**config.mk**
```make
export PLATFORM = asap7
export DESIGN_NAME = ppb_input_conditioner_flat
export DESIGN_NICKNAME = d
export VERILOG_FILES = /design/src/rtl/ppb_input_conditioner_if.sv /design/src/rtl/ppb_input_conditioner.sv /design/src/flat_wrapper.sv
export SDC_FILE = /design/constraint.sdc
export NUM_CORES = 1
export LEC_CHECK = 0
export BUFFER_PORTS_ARGS = -buffer_cell BUFx3_ASAP7_75t_R
export CAP_MARGIN = 10
export CORE_MARGIN = 3
export CORE_UTILIZATION = 45
export CORNER = TC
export DETAILED_ROUTE_END_ITERATION = 6
export PLACE_DENSITY = 0.66
export SETUP_SLACK_MARGIN = 50.0
export SYNTH_ARGS = -nofsm -noshare
export SYNTH_HDL_FRONTEND = slang
export SYNTH_SLANG_ARGS = --single-unit
```
**constraint.sdc**
```tcl
# times in ps, capacitances in fF
create_clock -name clk -period 350 [get_ports clk]
set_input_delay 70 -clock clk [delete_from_list [all_inputs] [get_ports clk]]
set_output_delay 70 -clock clk [all_outputs]
set_load 10 [all_outputs]
```
**src/rtl/ppb_input_conditioner_if.sv**
```systemverilog
// ppb_input_conditioner_if
//
// Purpose: groups the panel-side signals of the input conditioner into one
// bundle. The conditioner uses the master modport and the mapping stage, or a
// test driver, uses the slave modport.
//
// Signals:
//   raw_inputs     [0:N_IN-1]  unsynchronised panel lines (slave -> master)
//   device_inputs  [0:N_IN-1]  conditioned levels / press pulses (master -> slave)
//   rise_pulse     [0:N_IN-1]  one-cycle strobe per debounced rising edge
//   changed        1           one-cycle strobe on any debounced level change
//
// Handshake: none. raw_inputs is sampled continuously and may change at any
// time. Every master output is a registered level or a one-cycle strobe, valid
// on every cycle, with no ready/backpressure path.
interface ppb_input_conditioner_if #(
  parameter int N_IN = 60
);
  logic [0:N_IN-1] raw_inputs;
  logic [0:N_IN-1] device_inputs;
  logic [0:N_IN-1] rise_pulse;
  logic            changed;

  modport master (
    input  raw_inputs,
    output device_inputs,
    output rise_pulse,
    output changed
  );

  modport slave (
    output raw_inputs,
    input  device_inputs,
    input  rise_pulse,
    input  changed
  );
endinterface

```
**src/rtl/ppb_input_conditioner.sv**
```systemverilog
// ppb_input_conditioner
//
// Purpose: synchronises and debounces the raw PPB panel switch/button lines.
// Each channel is delivered as a clean level, or, for channels set in
// PULSE_MASK, as a single-cycle pulse per debounced press.
//
// Parameters:
//   N_IN            number of panel channels
//   TICK_DIV        clock cycles per debounce tick (>= 1)
//   DEBOUNCE_TICKS  consecutive mismatching ticks needed to accept a level (>= 1)
//   PULSE_MASK      bit i set puts channel i in pulse mode (default: channel 1)
//
// Ports:
//   clk      system clock
//   reset_n  asynchronous active-low reset
//   io       ppb_input_conditioner_if.master
//            (raw_inputs in; device_inputs, rise_pulse, changed out)
//
// All outputs are registered and have no combinational path from raw_inputs.
module ppb_input_conditioner #(
  parameter int              N_IN           = 60,
  parameter int              TICK_DIV       = 100000,
  parameter int              DEBOUNCE_TICKS = 10,
  parameter logic [0:N_IN-1] PULSE_MASK     = {1'b0, 1'b1, {(N_IN-2){1'b0}}}
) (
  input  logic clk,
  input  logic reset_n,
  ppb_input_conditioner_if.master io
);

  localparam int PW = (TICK_DIV > 1) ? $clog2(TICK_DIV) : 1;
  localparam int CW = $clog2(DEBOUNCE_TICKS + 1);

  localparam logic [PW-1:0] P_LAST = PW'(TICK_DIV - 1);
  localparam logic [CW-1:0] C_LAST = CW'(DEBOUNCE_TICKS - 1);

  logic [0:N_IN-1] sync1;
  logic [0:N_IN-1] s;
  logic [PW-1:0]   p;
  logic            tick;
  logic [0:N_IN-1] lvl;
  logic [0:N_IN-1] lvl_q;
  logic [CW-1:0]   cnt [N_IN];
  logic [0:N_IN-1] rise_q;
  logic [0:N_IN-1] dev_q;
  logic            changed_q;

  // Free-running prescaler: tick never realigns to input activity.
  assign tick = (p == P_LAST);

  always_ff @(posedge clk or negedge reset_n) begin
    if (!reset_n) begin
      sync1     <= '0;
      s         <= '0;
      p         <= '0;
      lvl       <= '0;
      lvl_q     <= '0;
      rise_q    <= '0;
      dev_q     <= '0;
      changed_q <= 1'b0;
      for (int i = 0; i < N_IN; i++) begin
        cnt[i] <= '0;
      end
    end else begin
      sync1 <= io.raw_inputs;
      s     <= sync1;
      p     <= tick ? '0 : p + PW'(1);

      // Any cycle where the input agrees with the stable level clears the
      // count, so a commit needs an unbroken run of mismatching ticks.
      for (int i = 0; i < N_IN; i++) begin
        if (s[i] == lvl[i]) begin
          cnt[i] <= '0;
        end else if (tick) begin
          if (cnt[i] == C_LAST) begin
            lvl[i] <= s[i];
            cnt[i] <= '0;
          end else begin
            cnt[i] <= cnt[i] + CW'(1);
          end
        end
      end

      lvl_q     <= lvl;
      rise_q    <= lvl & ~lvl_q;
      changed_q <= |(lvl ^ lvl_q);
      // Level channels are registered from lvl as well, so both modes land
      // on the same cycle as rise_pulse.
      dev_q     <= (PULSE_MASK & lvl & ~lvl_q) | (~PULSE_MASK & lvl);
    end
  end

  assign io.device_inputs = dev_q;
  assign io.rise_pulse    = rise_q;
  assign io.changed       = changed_q;

endmodule

```
**src/flat_wrapper.sv**
```systemverilog
// flat-port wrapper written by rule: the top's interface ports become plain ports
module ppb_input_conditioner_flat 
#(
  parameter int              N_IN           = 60,
  parameter int              TICK_DIV       = 100000,
  parameter int              DEBOUNCE_TICKS = 10,
  parameter logic [0:N_IN-1] PULSE_MASK     = {1'b0, 1'b1, {(N_IN-2){1'b0}}}
)
  (clk, reset_n, io_raw_inputs, io_device_inputs, io_rise_pulse, io_changed);
  ppb_input_conditioner_if #(.N_IN(N_IN)) io_i ();
  input  logic clk;
  input  logic reset_n;
  input wire logic [$bits(io_i.raw_inputs)-1:0] io_raw_inputs;
  output wire logic [$bits(io_i.device_inputs)-1:0] io_device_inputs;
  output wire logic [$bits(io_i.rise_pulse)-1:0] io_rise_pulse;
  output wire logic [$bits(io_i.changed)-1:0] io_changed;
  assign io_i.raw_inputs = io_raw_inputs;
  assign io_device_inputs = io_i.device_inputs;
  assign io_rise_pulse = io_i.rise_pulse;
  assign io_changed = io_i.changed;
  ppb_input_conditioner #(.N_IN(N_IN), .TICK_DIV(TICK_DIV), .DEBOUNCE_TICKS(DEBOUNCE_TICKS), .PULSE_MASK(PULSE_MASK)) u_core (.clk(clk), .reset_n(reset_n), .io(io_i));
endmodule
```
==> results, run 1 <==
- The run finished with clean final reports.
- The portion of total power attributed to combinational logic is 6.4%.
- The detailed-routed wire length on M3 is 4320 µm.
- TritonCTS built the clock tree.
- The initial cell density of the core is a little under half.
- The shortest clock period the worst path allows after layout is 348 ps.
- Clock latency on the worst-skew pair, taken at its later pin, is 106 ps.
- The clock arrives with roughly 12 ps of skew.
- The largest fanout on the critical path is 20.
- Net switching is 28.7% of the power.
- The number of max-slew violations in the final report came to 0.
- The share of layout cells above drive strength 1 is about a third.
- The total of buffers placed on input and output ports is approximately 180.
- The kind of critical path is reg -> reg.
- The area of the multi-input gates is between 100 and 150 µm².
- Timing would allow up to 2870 MHz.
- In this run the static leakage power is around 380 nW.
- Power spread over the standard cell area amounts to slightly below 6000 nW/µm².
- The maximum level of the CTS H-tree is 1.
- Relative to the synthesized area, the layout overhead comes to 23.9%.
- The final routed wirelength across all metal layers is 8600 µm.
- Setup repair after global routing could not meet its margin everywhere.
- The global-route wire length before repair is roughly 13000 µm.
- The weighted congestion reported at the end of routability-driven placement is roughly 0.57.
- The average size of a mapped cell is approximately 0.15 µm².
- Of the synthesized area, sequential elements account for a little under three fifths.
- After the flow finishes, the layout carries non-filler instances totaling ~3700.
- The min-delay analysis places its worst path in the category in -> reg.
- Data on the critical path is required at its endpoint by between 400 and 500 ps.
- After the first detailed-routing iteration, the DRC count stood at 668.
- The post-synthesis instance area is about 380 µm².
- After synthesis, the netlist uses 31 different library cells.
- The pin count of the biggest net entering global routing is slightly above 80.
- Prior to clock tree synthesis, the placed netlist has a worst setup slack of 8.32 ps.
- The pre-antenna-repair detailed-routing pass consisted of 4 iterations.
- The number of instances in the synthesized netlist is ~2400.
- In this design, the stage delay of the slowest critical-path cell is ~62 ps.
- The sequential share of power is a little over two fifths.
- The setup-violating endpoint count in the final report is 0.
- The total of warnings raised by yosys is 1.
- At the end of the flow the core is filled with cells to between 50% and 60%.
- Across the VDD grid, the largest voltage drop is 0.00506 V.
- The region available for standard cell placement spans 825 µm².
- The tool flagged a number of max-cap violations equal to 0.
- Dividing the detail-routed wire length by the instance count gives 2.30 µm.
- The total number of nets in the final design is between 3000 and 4000.
- The number of vias after detailed routing is between 20000 and 30000.
- The total DRC errors in the routed layout is 0.
- The total overflow left after global routing is 0.
- From bottom edge to top edge, the die measures roughly 35 µm.
- Traced cell by cell, the critical path runs through INVx1, OR4x1, OR4x2, BUFx4f, BUFx12f, OR3x1, XOR2x2, AND2x2.
- 0 antenna diodes ended up in the layout.
- The slowest stage of the critical path is the DFFASRHQNx1_ASAP7_75t_R cell.
- No sink is reached through more buffers than the 3 on the longest clock path.
- Wire segments on M4 add up to around 1000 µm in the final route.
- The hold violation total from the final report is 0.
- Of the total power, the clock network draws 51.2%.
- The clock drives ~560 sinks.
- The worst-margin pin slew is between 200 and 250 ps.
- The number of vias per cell is 6.75.
- The launching element type of the critical path is a flip-flop.
- Leaving out fill and tap cells, the most frequent cells in the layout are 558 x DFFASRHQNx1_ASAP7_75t_R, 558 x TIEHIx1_ASAP7_75t_R, 541 x INVx1_ASAP7_75t_R.
- The root buffer selected by CTS is BUFx8_ASAP7_75t_R.
- Cell internal power was estimated by the tool at around 0.0019 W.
- The die covers 1220 µm².
- The CTS buffer count is 30.
- The register cell area after layout is between 200 and 250 µm².
- The clock-pin slew on the worst setup and hold paths is between 15 and 20 ps.
- For this run, the total global-route usage over all layers was measured as between 8 and 9%.
- After detailed routing, the wire length on M2 is a little over 3000 µm.
- Once placement completed, the tool counted placed cells totaling 3420.
- The reported net switching power is 0.000777 W.
- The worst max-slew margin expressed relative to the limit is 25.3%.
- The part of the cycle the worst path needs is 99.5%.
- The horizontal extent of the die is ~35 µm.
- After legalization and detailed placement, the total HPWL measured roughly 6100 µm.
- The filler cells instantiated in the layout total about 4000.
- The final critical-path setup slack is 1.60 ps.
- The data arrival time of the critical path is around 430 ps.
- The remaining antenna violation count is 0.
- In this run the count of I/O pins placed on the die edge is between 150 and 200.
- The kind of capture point of the worst setup path is a flip-flop.
- The number of synthesized register bits is about 560.
- After floorplanning, the core was divided into between 100 and 150 placement rows.
- The number of global-route vias before repair came to roughly 23000.
## sequential cells by signal (all words and copies together) (netlist names), 17 cells and up
name / count
u_core.cnt: 240
u_core.io.rise_pulse: 60
u_core.lvl: 60
u_core.s: 60
u_core.sync1: 60
u_core.lvl_q: 59
u_core.p: 17
## power by group through the flow
stage | clock network [W] | registers [W] | logic [W]
6_report | 0.00139 | 0.00115 | 0.000174
4_1_cts | 0.00140 | 0.00115 | 0.000171
3_3_place_gp | 0 | 0.00118 | 0.000136
3_5_place_dp | 0 | 0.00118 | 0.000137
5_1_grt | 0.00146 | 0.00115 | 0.000187
2_1_floorplan | 0 | 0.00118 | 0.0000735
## layer usage
metal	track usage [%]	part of all wire, %	vias up
M7	0	0	-
M2	18.2	35	14400
M3	16.9	50	1525
M1	-	-	9193
M6	0	0	0
M5	1.43	2.9	0
M4	2.51	12	155
## per-stage QoR
stage	power, W	instance area (µm²)	hold slack [ps]	setup TNS, ps
global route	0.00279	465	4.18	-55.0
global placement	0.00132	423	47.0	0
floorplan	0.00125	401	46.6	0
CTS	0.00273	457	0.503	0
finish	0.00271	465	11.2	0
detailed placement	0.00132	423	46.9	0
## final cells by class
class	instances	share of cell area, %
tap	266	1.67
clock inverter	5	0.0908
timing repair buffer	519	11.2
sequential	558	45.4
multi-input combinational	1234	28.6
tie	558	5.24
inverter	549	5.18
clock buffer	48	2.65
## final timing paths
kind	cells after the start	slack [ps]	to	start
max reg2reg	8	2	u_core.cnt[14]	u_core.p[6]
max in group asynchronous	3	237	u_core.io.rise_pulse[18]	reset_n
max	8	2	u_core.cnt[14]	u_core.p[6]
min in group asynchronous	3	13	u_core.lvl[46]	reset_n
min reg2reg	1	37	u_core.s[43]	u_core.sync1[43]
min	3	11	u_core.sync1[7]	io_raw_inputs[52]
## timing repair
action	4_1_cts	5_1_grt
hold buffers	177	4
cloned	15	8
resized for setup	96	88
pin swaps	44	36
setup endpoints to repair	316	357
hold endpoints to repair	105	4
setup buffers	31	29
## cells by family after synthesis
kind of cell | synth area share, %
AND/OR/NAND/NOR | 16.9
buffers and inverters | 8.60
flip-flops | 56.3
AO/OA/AOI/OAI | 9.98
XOR/XNOR | 8.16
other | 0.0116
## critical path: cells and delay by family, from the launching register on
kind	cells	cell delay, ps
buffers and inverters	3	73
AND/OR/NAND/NOR	4	151
flip-flops	1	62
XOR/XNOR	1	34
## synth_stat cells, drive strengths merged
| master | instances | area (µm²) |
|---|---|---|
| OR5 | 9 | 1.05 |
| BUF | 107 | 8.27 |
| OAI21 | 3 | 0.350 |
| AOI21 | 60 | 7.00 |
| OR2 | 1 | 0.0875 |
| AND2 | 184 | 16.1 |
| AO221 | 14 | 2.04 |
| AO22 | 26 | 3.41 |
| OR3 | 126 | 11.0 |
| AND3 | 40 | 3.50 |
| OR4 | 101 | 10.3 |
| AND4 | 63 | 6.43 |
| OAI22 | 1 | 0.146 |
| AND5 | 2 | 0.233 |
| OA21 | 71 | 7.25 |
| AO32 | 37 | 4.32 |
| XOR2 | 124 | 19.9 |
| NAND2 | 67 | 5.86 |
| TIEHI | 1 | 0.0437 |
| DFFASRHQN | 558 | 212 |
| XNOR2 | 67 | 10.7 |
| AO21 | 100 | 8.76 |
| OA211 | 36 | 4.20 |
| INV | 549 | 24.0 |
| NOR2 | 102 | 8.92 |
(Power assumes the default switching activity.)
==> inputs of run 2 (changes only) <==
- clock period: 350 -> 290 ps (I/O delays scaled with it)
==> run 2 against run 1 <==
Against the previous run: the run now ends with negative setup slack unresolved; flip-flop and latch count unchanged; cell count up 3.4%; routed wire length down 1.4%; via count up 1.5%; sequential share of layout area down 0.28 points; clock power up 23%; core utilization up 0.36 points; sequential power up 21%; die area unchanged; non-clock buffer count up 122; critical endpoint is now u_core.cnt[138]; largest cell class unchanged; largest power group unchanged.
==> results, run 2 (synthesis gave the netlist of run 1 again) <==
- The kind of critical path is reg -> reg.
- The worst-case clock skew is 12.7 ps (+0.366 ps).
- The insertion delay of the later-clocked pin in the worst-skew pair is 105 ps (about the same).
- The global routing stage identified its most utilized layer as M2.
- The maximum vdd drop is 0.00683 V (+35%).
- The number of vias per cell is 6.62 (-1.9%).
- The shortest clock period the worst path allows after layout is 344 ps (-4.12 ps).
- The total core area was 825 µm² (unchanged).
- The total number of nets in the final design is 3635 (+3.5%).
- The post-place instance area was 435 µm² (+2.9%).
- The horizontal extent of the die came to 34.9 µm (unchanged).
- The worst-margin pin slew came to 185 ps (-53.6 ps).
- The first-pass detailed-route iteration total is 4 (unchanged).
- The launching element type of the critical path is a flip-flop.
- The share of layout cells above drive strength 1 is 33.0% (+1.6 points).
- The post-route non-filler standard cell count is 3863 (+3.4%).
- The path class of the tightest hold or removal check is in -> reg.
- The part of the cycle the worst path needs is 119% (+19 points).
- The number of vias after detailed routing is 25600 (+1.5%).
- The maximum level of the CTS H-tree is 1 (unchanged).
- Setup repair after global routing could not meet its margin everywhere.
- The clock-pin slew on the worst setup and hold paths is 20 ps (+3 ps).
- Traced cell by cell, the critical path runs through INVx1, OR4x1, OR4x1, BUFx6f, BUFx6f, OR3x1, XNOR2x2, AND2x2.
- The tree is rooted in a BUFx8_ASAP7_75t_R.
- The number of antenna cells inserted is 0 (unchanged).
- The hold violation total from the final report is 0 (unchanged).
- The overall overflow remaining after global route is 0 (unchanged).
- The total of fill cells in the finished design came to 4010 (-0.94%).
- The final cell area excluding filler cells is 468 µm² (+0.63%).
- The die footprint is 1220 µm² (unchanged).
- The pin count of the biggest net entering global routing came to 73 (-12%).
- STA classifies the critical path endpoint as a flip-flop.
- The weighted congestion reported at the end of routability-driven placement is 0.585 (+2.2%).
- In the layout the commonest cells are 558 x DFFASRHQNx1_ASAP7_75t_R, 558 x TIEHIx1_ASAP7_75t_R, 548 x INVx1_ASAP7_75t_R.
- The number of global-route vias before repair came to 23700 (+3.2%).
- The worst max-slew margin expressed relative to the limit was 42.1% (+17 points).
- The initial cell density of the core is 45.5% (unchanged).
- The M4 usage was 1.84% (-0.68 points).
- The final critical-path setup slack is -54.3 ps (-55.9 ps).
- The clock sink count came to 558 (unchanged).
- The routed wire length per instance is 2.20 µm (-4.6%).
- The number of max-slew violations in the final report came to 0 (unchanged).
- The cell count after placement came to 3554 (+3.9%).
- The flip-flop count of the largest register after layout is 240 (unchanged).
- The initial detailed-routing violation count was 687 (+2.8%).
- The global routing usage on M3 is 17.3% (+0.37 points).
- The setup-violating endpoint count in the final report is 320 (+320).
- The maximum cell stage delay along the critical path is 61 ps (about the same).
- The global-route wire length before repair came to 12900 µm (+1.1%).
- The upper clock frequency limit is 2900 MHz (+1.2%).
- The standby leakage power is 378 nW (-1.5%).
- The run finished, with violations left.
- The area growth from synthesis to layout is 24.7%.
- The area of the multi-input gates is 132 µm² (-0.87%).
- The register bank with the most flops is u_core.cnt.
- The slowest stage of the critical path is the DFFASRHQNx1_ASAP7_75t_R cell.
- The y dimension of the die is 34.9 µm (unchanged).
- The total routing usage reported by global routing is 8.13% (+0.074 points).
- The power density over cell area is 7090 nW/µm² (+22%).
- The largest fanout on the critical path was 19 (-5.0%).
- The buffer depth of the longest clock path is 3 (unchanged).
- The register cell area after layout is 212 µm² (unchanged).
- The floorplan row count is 106 (unchanged).
- The M2 routing resource usage after global routing is 18.8% (+0.54 points).
- The total of buffers placed on input and output ports is 182 (unchanged).
- The total DRC errors in the routed layout is 0 (unchanged).
- The detailed placer's ending HPWL was 6410 µm (+4.4%).
- The data arrival time of the critical path was 423 ps (-8 ps).
- The max-cap check violation count is 0 (unchanged).
- The top-level port count is 183 (unchanged).
- The remaining antenna violation count was 0 (unchanged).
- The final routed wirelength across all metal layers is 8480 µm (-1.4%).
- The final reports fail on negative setup slack.
- The required time at the endpoint of the critical path was 369 ps (-64 ps).
- The CTS buffer count was 31 (+3.3%).
- TritonCTS built the clock tree.
run 2: cell types whose count changed in the layout (fill, tap and decap cells not counted), moves of 2 or more:
cell / previous run / this run
BUFx3_ASAP7_75t_R: 250 / 361
BUFx2_ASAP7_75t_R: 186 / 241
BUFx12f_ASAP7_75t_R: 35 / 5
NOR2x1_ASAP7_75t_R: 83 / 101
NOR2x2_ASAP7_75t_R: 19 / 1
BUFx6f_ASAP7_75t_R: 44 / 27
INVx1_ASAP7_75t_R: 541 / 548
INVx2_ASAP7_75t_R: 8 / 1
INVx4_ASAP7_75t_R: 1 / 5
BUFx8_ASAP7_75t_R: 7 / 10
OR4x1_ASAP7_75t_R: 96 / 98
OR4x2_ASAP7_75t_R: 5 / 3
run 2: repair_timing:
action | CTS | global route
pin swaps | 30 | 14
setup buffers | 6 | 1
cloned | 4 | 1
hold buffers | 240 | 0
endpoints found under the setup margin | 431 | 432
gates resized for setup | 22 | 6
endpoints found under the hold margin | 100 | 0
run 2: metrics by stage:
step	worst slack (ps)	setup TNS, ps	hold WS [ps]	util, %	total power, W
detailed placement	-42.5	-6783	47.1	52.7	0.00159
floorplan	-48.1	-9631	36.8	-	0.00151
CTS	-49.4	-8822	0.495	56.7	0.00334
finish	-54.3	-9942	5.38	56.7	0.00332
global route	-62.6	-12456	0.724	56.7	0.00342
global placement	-41.5	-5975	46.9	52.7	0.00159
run 2: final timing paths:
kind / start / cells past startpoint / slack [ps] / endpoint
max in group asynchronous: reset_n / 3 / 202 / u_core.cnt[159]
hold reg to reg: u_core.sync1[43] / 1 / 39 / u_core.s[43]
setup / recovery: u_core.p[8] / 8 / -54 / u_core.cnt[138]
setup reg to reg: u_core.p[8] / 8 / -54 / u_core.cnt[138]
min in group asynchronous: reset_n / 3 / 13 / u_core.cnt[221]
hold / removal: io_raw_inputs[35] / 4 / 5 / u_core.sync1[24]
run 2: layout make-up:
cell class	instances	area share [%]
flip-flops and latches	558	45.2
multi-input cells	1234	28.1
repair buffers	641	11.9
tie cells	558	5.21
inverters	549	5.13
clock buffers	47	2.66
well taps	266	1.66
clock inverters	10	0.177
run 2: worst max-delay path, delay by kind of cell, from the launching register on:
| family | cells | cell delay (ps) |
|---|---|---|
| buffers and inverters | 3 | 77 |
| and+or+nand+nor | 4 | 145 |
| DFF | 1 | 61 |
| xor gates and xnor gates | 1 | 30 |
run 2: where the power goes:
part	switching (W)	internal (W)	total, W
clock network	0.000796	0.000911	0.00171
logic	0.000143	0.0000813	0.000224
registers	0.0000180	0.00137	0.00139
run 2: routing by layer:
| metal | wire (µm) | part of all wire [%] | vias up |
|---|---|---|---|
| M5 | 250 | 2.9 | 0 |
| M1 | - | - | 9442 |
| M7 | 0 | 0 | - |
| M3 | 4310 | 51 | 1479 |
| M4 | 837 | 9.9 | 159 |
| M6 | 0 | 0 | 0 |
| M2 | 3080 | 36 | 14500 |
==> inputs of run 3 (changes only) <==
- SKIP_CTS_REPAIR_TIMING: default -> 1
==> run 3 against run 2 <==
Against the previous run: the flow still finishes with violations (negative setup slack); die area did not move; sequential power barely moved; clock power barely moved; largest cell class unchanged; core utilization rose by 0.29 points; largest power group unchanged.
==> results, run 3 (synthesis gave the netlist of run 1 again) <==
- Walking the worst path, the cells encountered are INVx1, OR4x1, OR4x1, BUFx6f, BUFx3, OR3x1, XNOR2x2, AND2x2.
- The worst setup path is captured at a flip-flop.
- The worst hold slack was 4.73 ps (-0.655 ps).
- The flip-flop count of the largest register after layout is 240 (unchanged).
- The path depth of the worst reg2reg path is 8 (unchanged).
- The clock-pin slew on the worst setup and hold paths was 19 ps (-2 ps).
- The total routing usage reported by global routing came to 7.85% (-0.27 points).
- The horizontal extent of the die is 34.9 µm (unchanged).
- The final critical-path setup slack is -53.4 ps (+0.849 ps).
- The overall overflow remaining after global route was 0 (unchanged).
- The floorplan row count is 106 (unchanged).
- The global-route wire length before repair is 12500 µm (-3.5%).
- The share of layout cells above drive strength 1 was 33.4% (+0.40 points).
- The power density over cell area is 7050 nW/µm² (-0.48%).
- The number of max-slew violations in the final report was 0 (unchanged).
- The worst-margin pin slew was 198 ps (+12.4 ps).
- Relative to the synthesized area, the layout overhead comes to 25.4%.
- The required time at the endpoint of the critical path is 368 ps (about the same).
- The cell count after placement is 3554 (unchanged).
- The insertion delay of the later-clocked pin in the worst-skew pair is 106 ps (about the same).
- The CTS buffer count came to 31 (unchanged).
- The top cell types in the final layout, fill and taps aside, are 558 x DFFASRHQNx1_ASAP7_75t_R, 558 x TIEHIx1_ASAP7_75t_R, 548 x INVx1_ASAP7_75t_R.
- The total of fill cells in the finished design was 4013 (+0.075%).
- The detailed placer's ending HPWL is 6410 µm (unchanged).
- The area of the multi-input gates is 132 µm² (+0.37%).
- The total of buffers placed on input and output ports is 182 (unchanged).
- The y dimension of the die is 34.9 µm (unchanged).
- Setup repair after global routing could not meet its margin everywhere.
- The final routed wirelength across all metal layers was 8530 µm (+0.60%).
- The run finished, with violations left.
- The startpoint identified for the worst hold timing path is io_raw_inputs[3].
- The largest fanout on the critical path is 7 (-12).
- The data arrival time of the critical path is 422 ps (-2 ps).
- The worst-case clock skew came to 13.0 ps (+0.265 ps).
- The post-placement worst setup slack is -42.5 ps (unchanged).
- The initial detailed-routing violation count is 623 (-9.3%).
- The startpoint of the worst register-to-register path is u_core.p[5].
- The remaining antenna violation count is 0 (unchanged).
- The number of antenna cells inserted is 0 (unchanged).
- The maximum vdd drop is 0.00686 V (+0.52%).
- The total DRC errors in the routed layout was 0 (unchanged).
- The hold violation total from the final report is 0 (unchanged).
- The standby leakage power is 385 nW (+1.8%).
- The most common cell type on the critical path is OR4x1_ASAP7_75t_R.
- The shortest clock period the worst path allows after layout is 343 ps (-0.849 ps).
- The first-pass detailed-route iteration total is 5 (+1).
- The root buffer selected by CTS is BUFx8_ASAP7_75t_R.
- The worst max-slew margin expressed relative to the limit is 38.2% (-3.9 points).
- The kind of critical path is reg -> reg.
- The total core area is 825 µm² (unchanged).
- The number of vias per cell is 6.66 (+0.55%).
- The final setup TNS is -10612 ps (-670 ps).
- The launching element type of the critical path is a flip-flop.
- TritonCTS built the clock tree.
- The critical path's slowest cell is DFFASRHQNx1_ASAP7_75t_R.
- The maximum cell stage delay along the critical path is 61 ps (about the same).
- The register bank with the most flops is u_core.cnt.
- The hold path depth is 4 (unchanged).
- The die footprint came to 1220 µm² (unchanged).
- The routed wire length per instance is 2.20 µm (+0.39%).
- The part of the cycle the worst path needs is 118% (-0.29 points).
- The wire length on M4 came to 871 µm (+4.1%).
- The min-delay analysis places its worst path in the category in -> reg.
- The number of global-route vias before repair is 22300 (-5.6%).
- The total number of nets in the final design is 3643 (+0.22%).
- The sum of routed wire segments on M2 was 3070 µm (-0.36%).
- The end-of-flow core utilization was 57.0% (+0.29 points).
- The initial cell density of the core is 45.5% (unchanged).
- The detailed-routed wire length on M3 is 4330 µm (+0.46%).
- Tracing the worst setup path back leads to its startpoint at u_core.p[5].
- The weighted congestion reported at the end of routability-driven placement is 0.585 (unchanged).
- The flop-to-flop setup slack is -53 ps (about the same).
- The upper clock frequency limit is 2910 MHz (+0.25%).
- The top-level port count is 183 (unchanged).
- The checks that failed: negative setup slack.
- The buffer depth of the longest clock path came to 3 (unchanged).
- The clock sink count is 558 (unchanged).
- The register cell area after layout came to 212 µm² (unchanged).
- The number of vias after detailed routing was 25800 (+0.76%).
- The setup-violating endpoint count in the final report is 321 (+0.31%).
- The max-cap check violation count was 0 (unchanged).
- The maximum level of the CTS H-tree is 1 (unchanged).
- The post-route non-filler standard cell count was 3871 (+0.21%).
- The pin count of the biggest net entering global routing is 73 (unchanged).
==> run 3: final timing paths <==
check,end
worst max-delay path,u_core.cnt[42]
worst min-delay path,u_core.sync1[56]
worst max register to register,u_core.cnt[42]
worst min register to register,u_core.s[43]
max in group asynchronous,u_core.cnt[159]
min in group asynchronous,u_core.cnt[221]
==> run 3: area by class of cell <==
cell class | instances | share of cell area (%)
sequential | 558 | 44.9
tie | 558 | 5.18
timing repair buffer | 649 | 12.2
clock inverter | 10 | 0.177
inverter | 549 | 5.10
clock buffer | 47 | 2.64
tap | 266 | 1.65
multi-input combinational | 1234 | 28.1
==> run 3: worst max-delay path, delay by kind of cell, from the launching register on <==
family                    cells  cell delay (ps)
xor gates and xnor gates      1               29
buffers and inverters         3               79
DFF                           1               61
and+or+nand+nor               4              147
==> run 3: metrics by stage <==
step	power [W]	area, µm²
after floorplan	0.00151	401
after global placement	0.00159	435
after detailed placement	0.00159	435
after CTS	0.00328	449
after global routing	0.00342	471
final	0.00332	471
==> run 3: metal layers <==
metal  vias to the layer above  part of all wire [%]  GRT usage, %
M3                        1514                    51          16.6
M4                         176                    10          1.93
M1                        9458                     -             -
M2                       14600                    36          18.1
M5                           0                   3.0          1.45
M7                           -                     0             0
M6                           0                     0             0
==> run 3: where the power goes <==
part / leakage [nW] / internal, W / switching, W
combinational: 281 / 0.0000806 / 0.000142
clock: 20.2 / 0.000911 / 0.000797
sequential: 83.1 / 0.00137 / 0.0000181
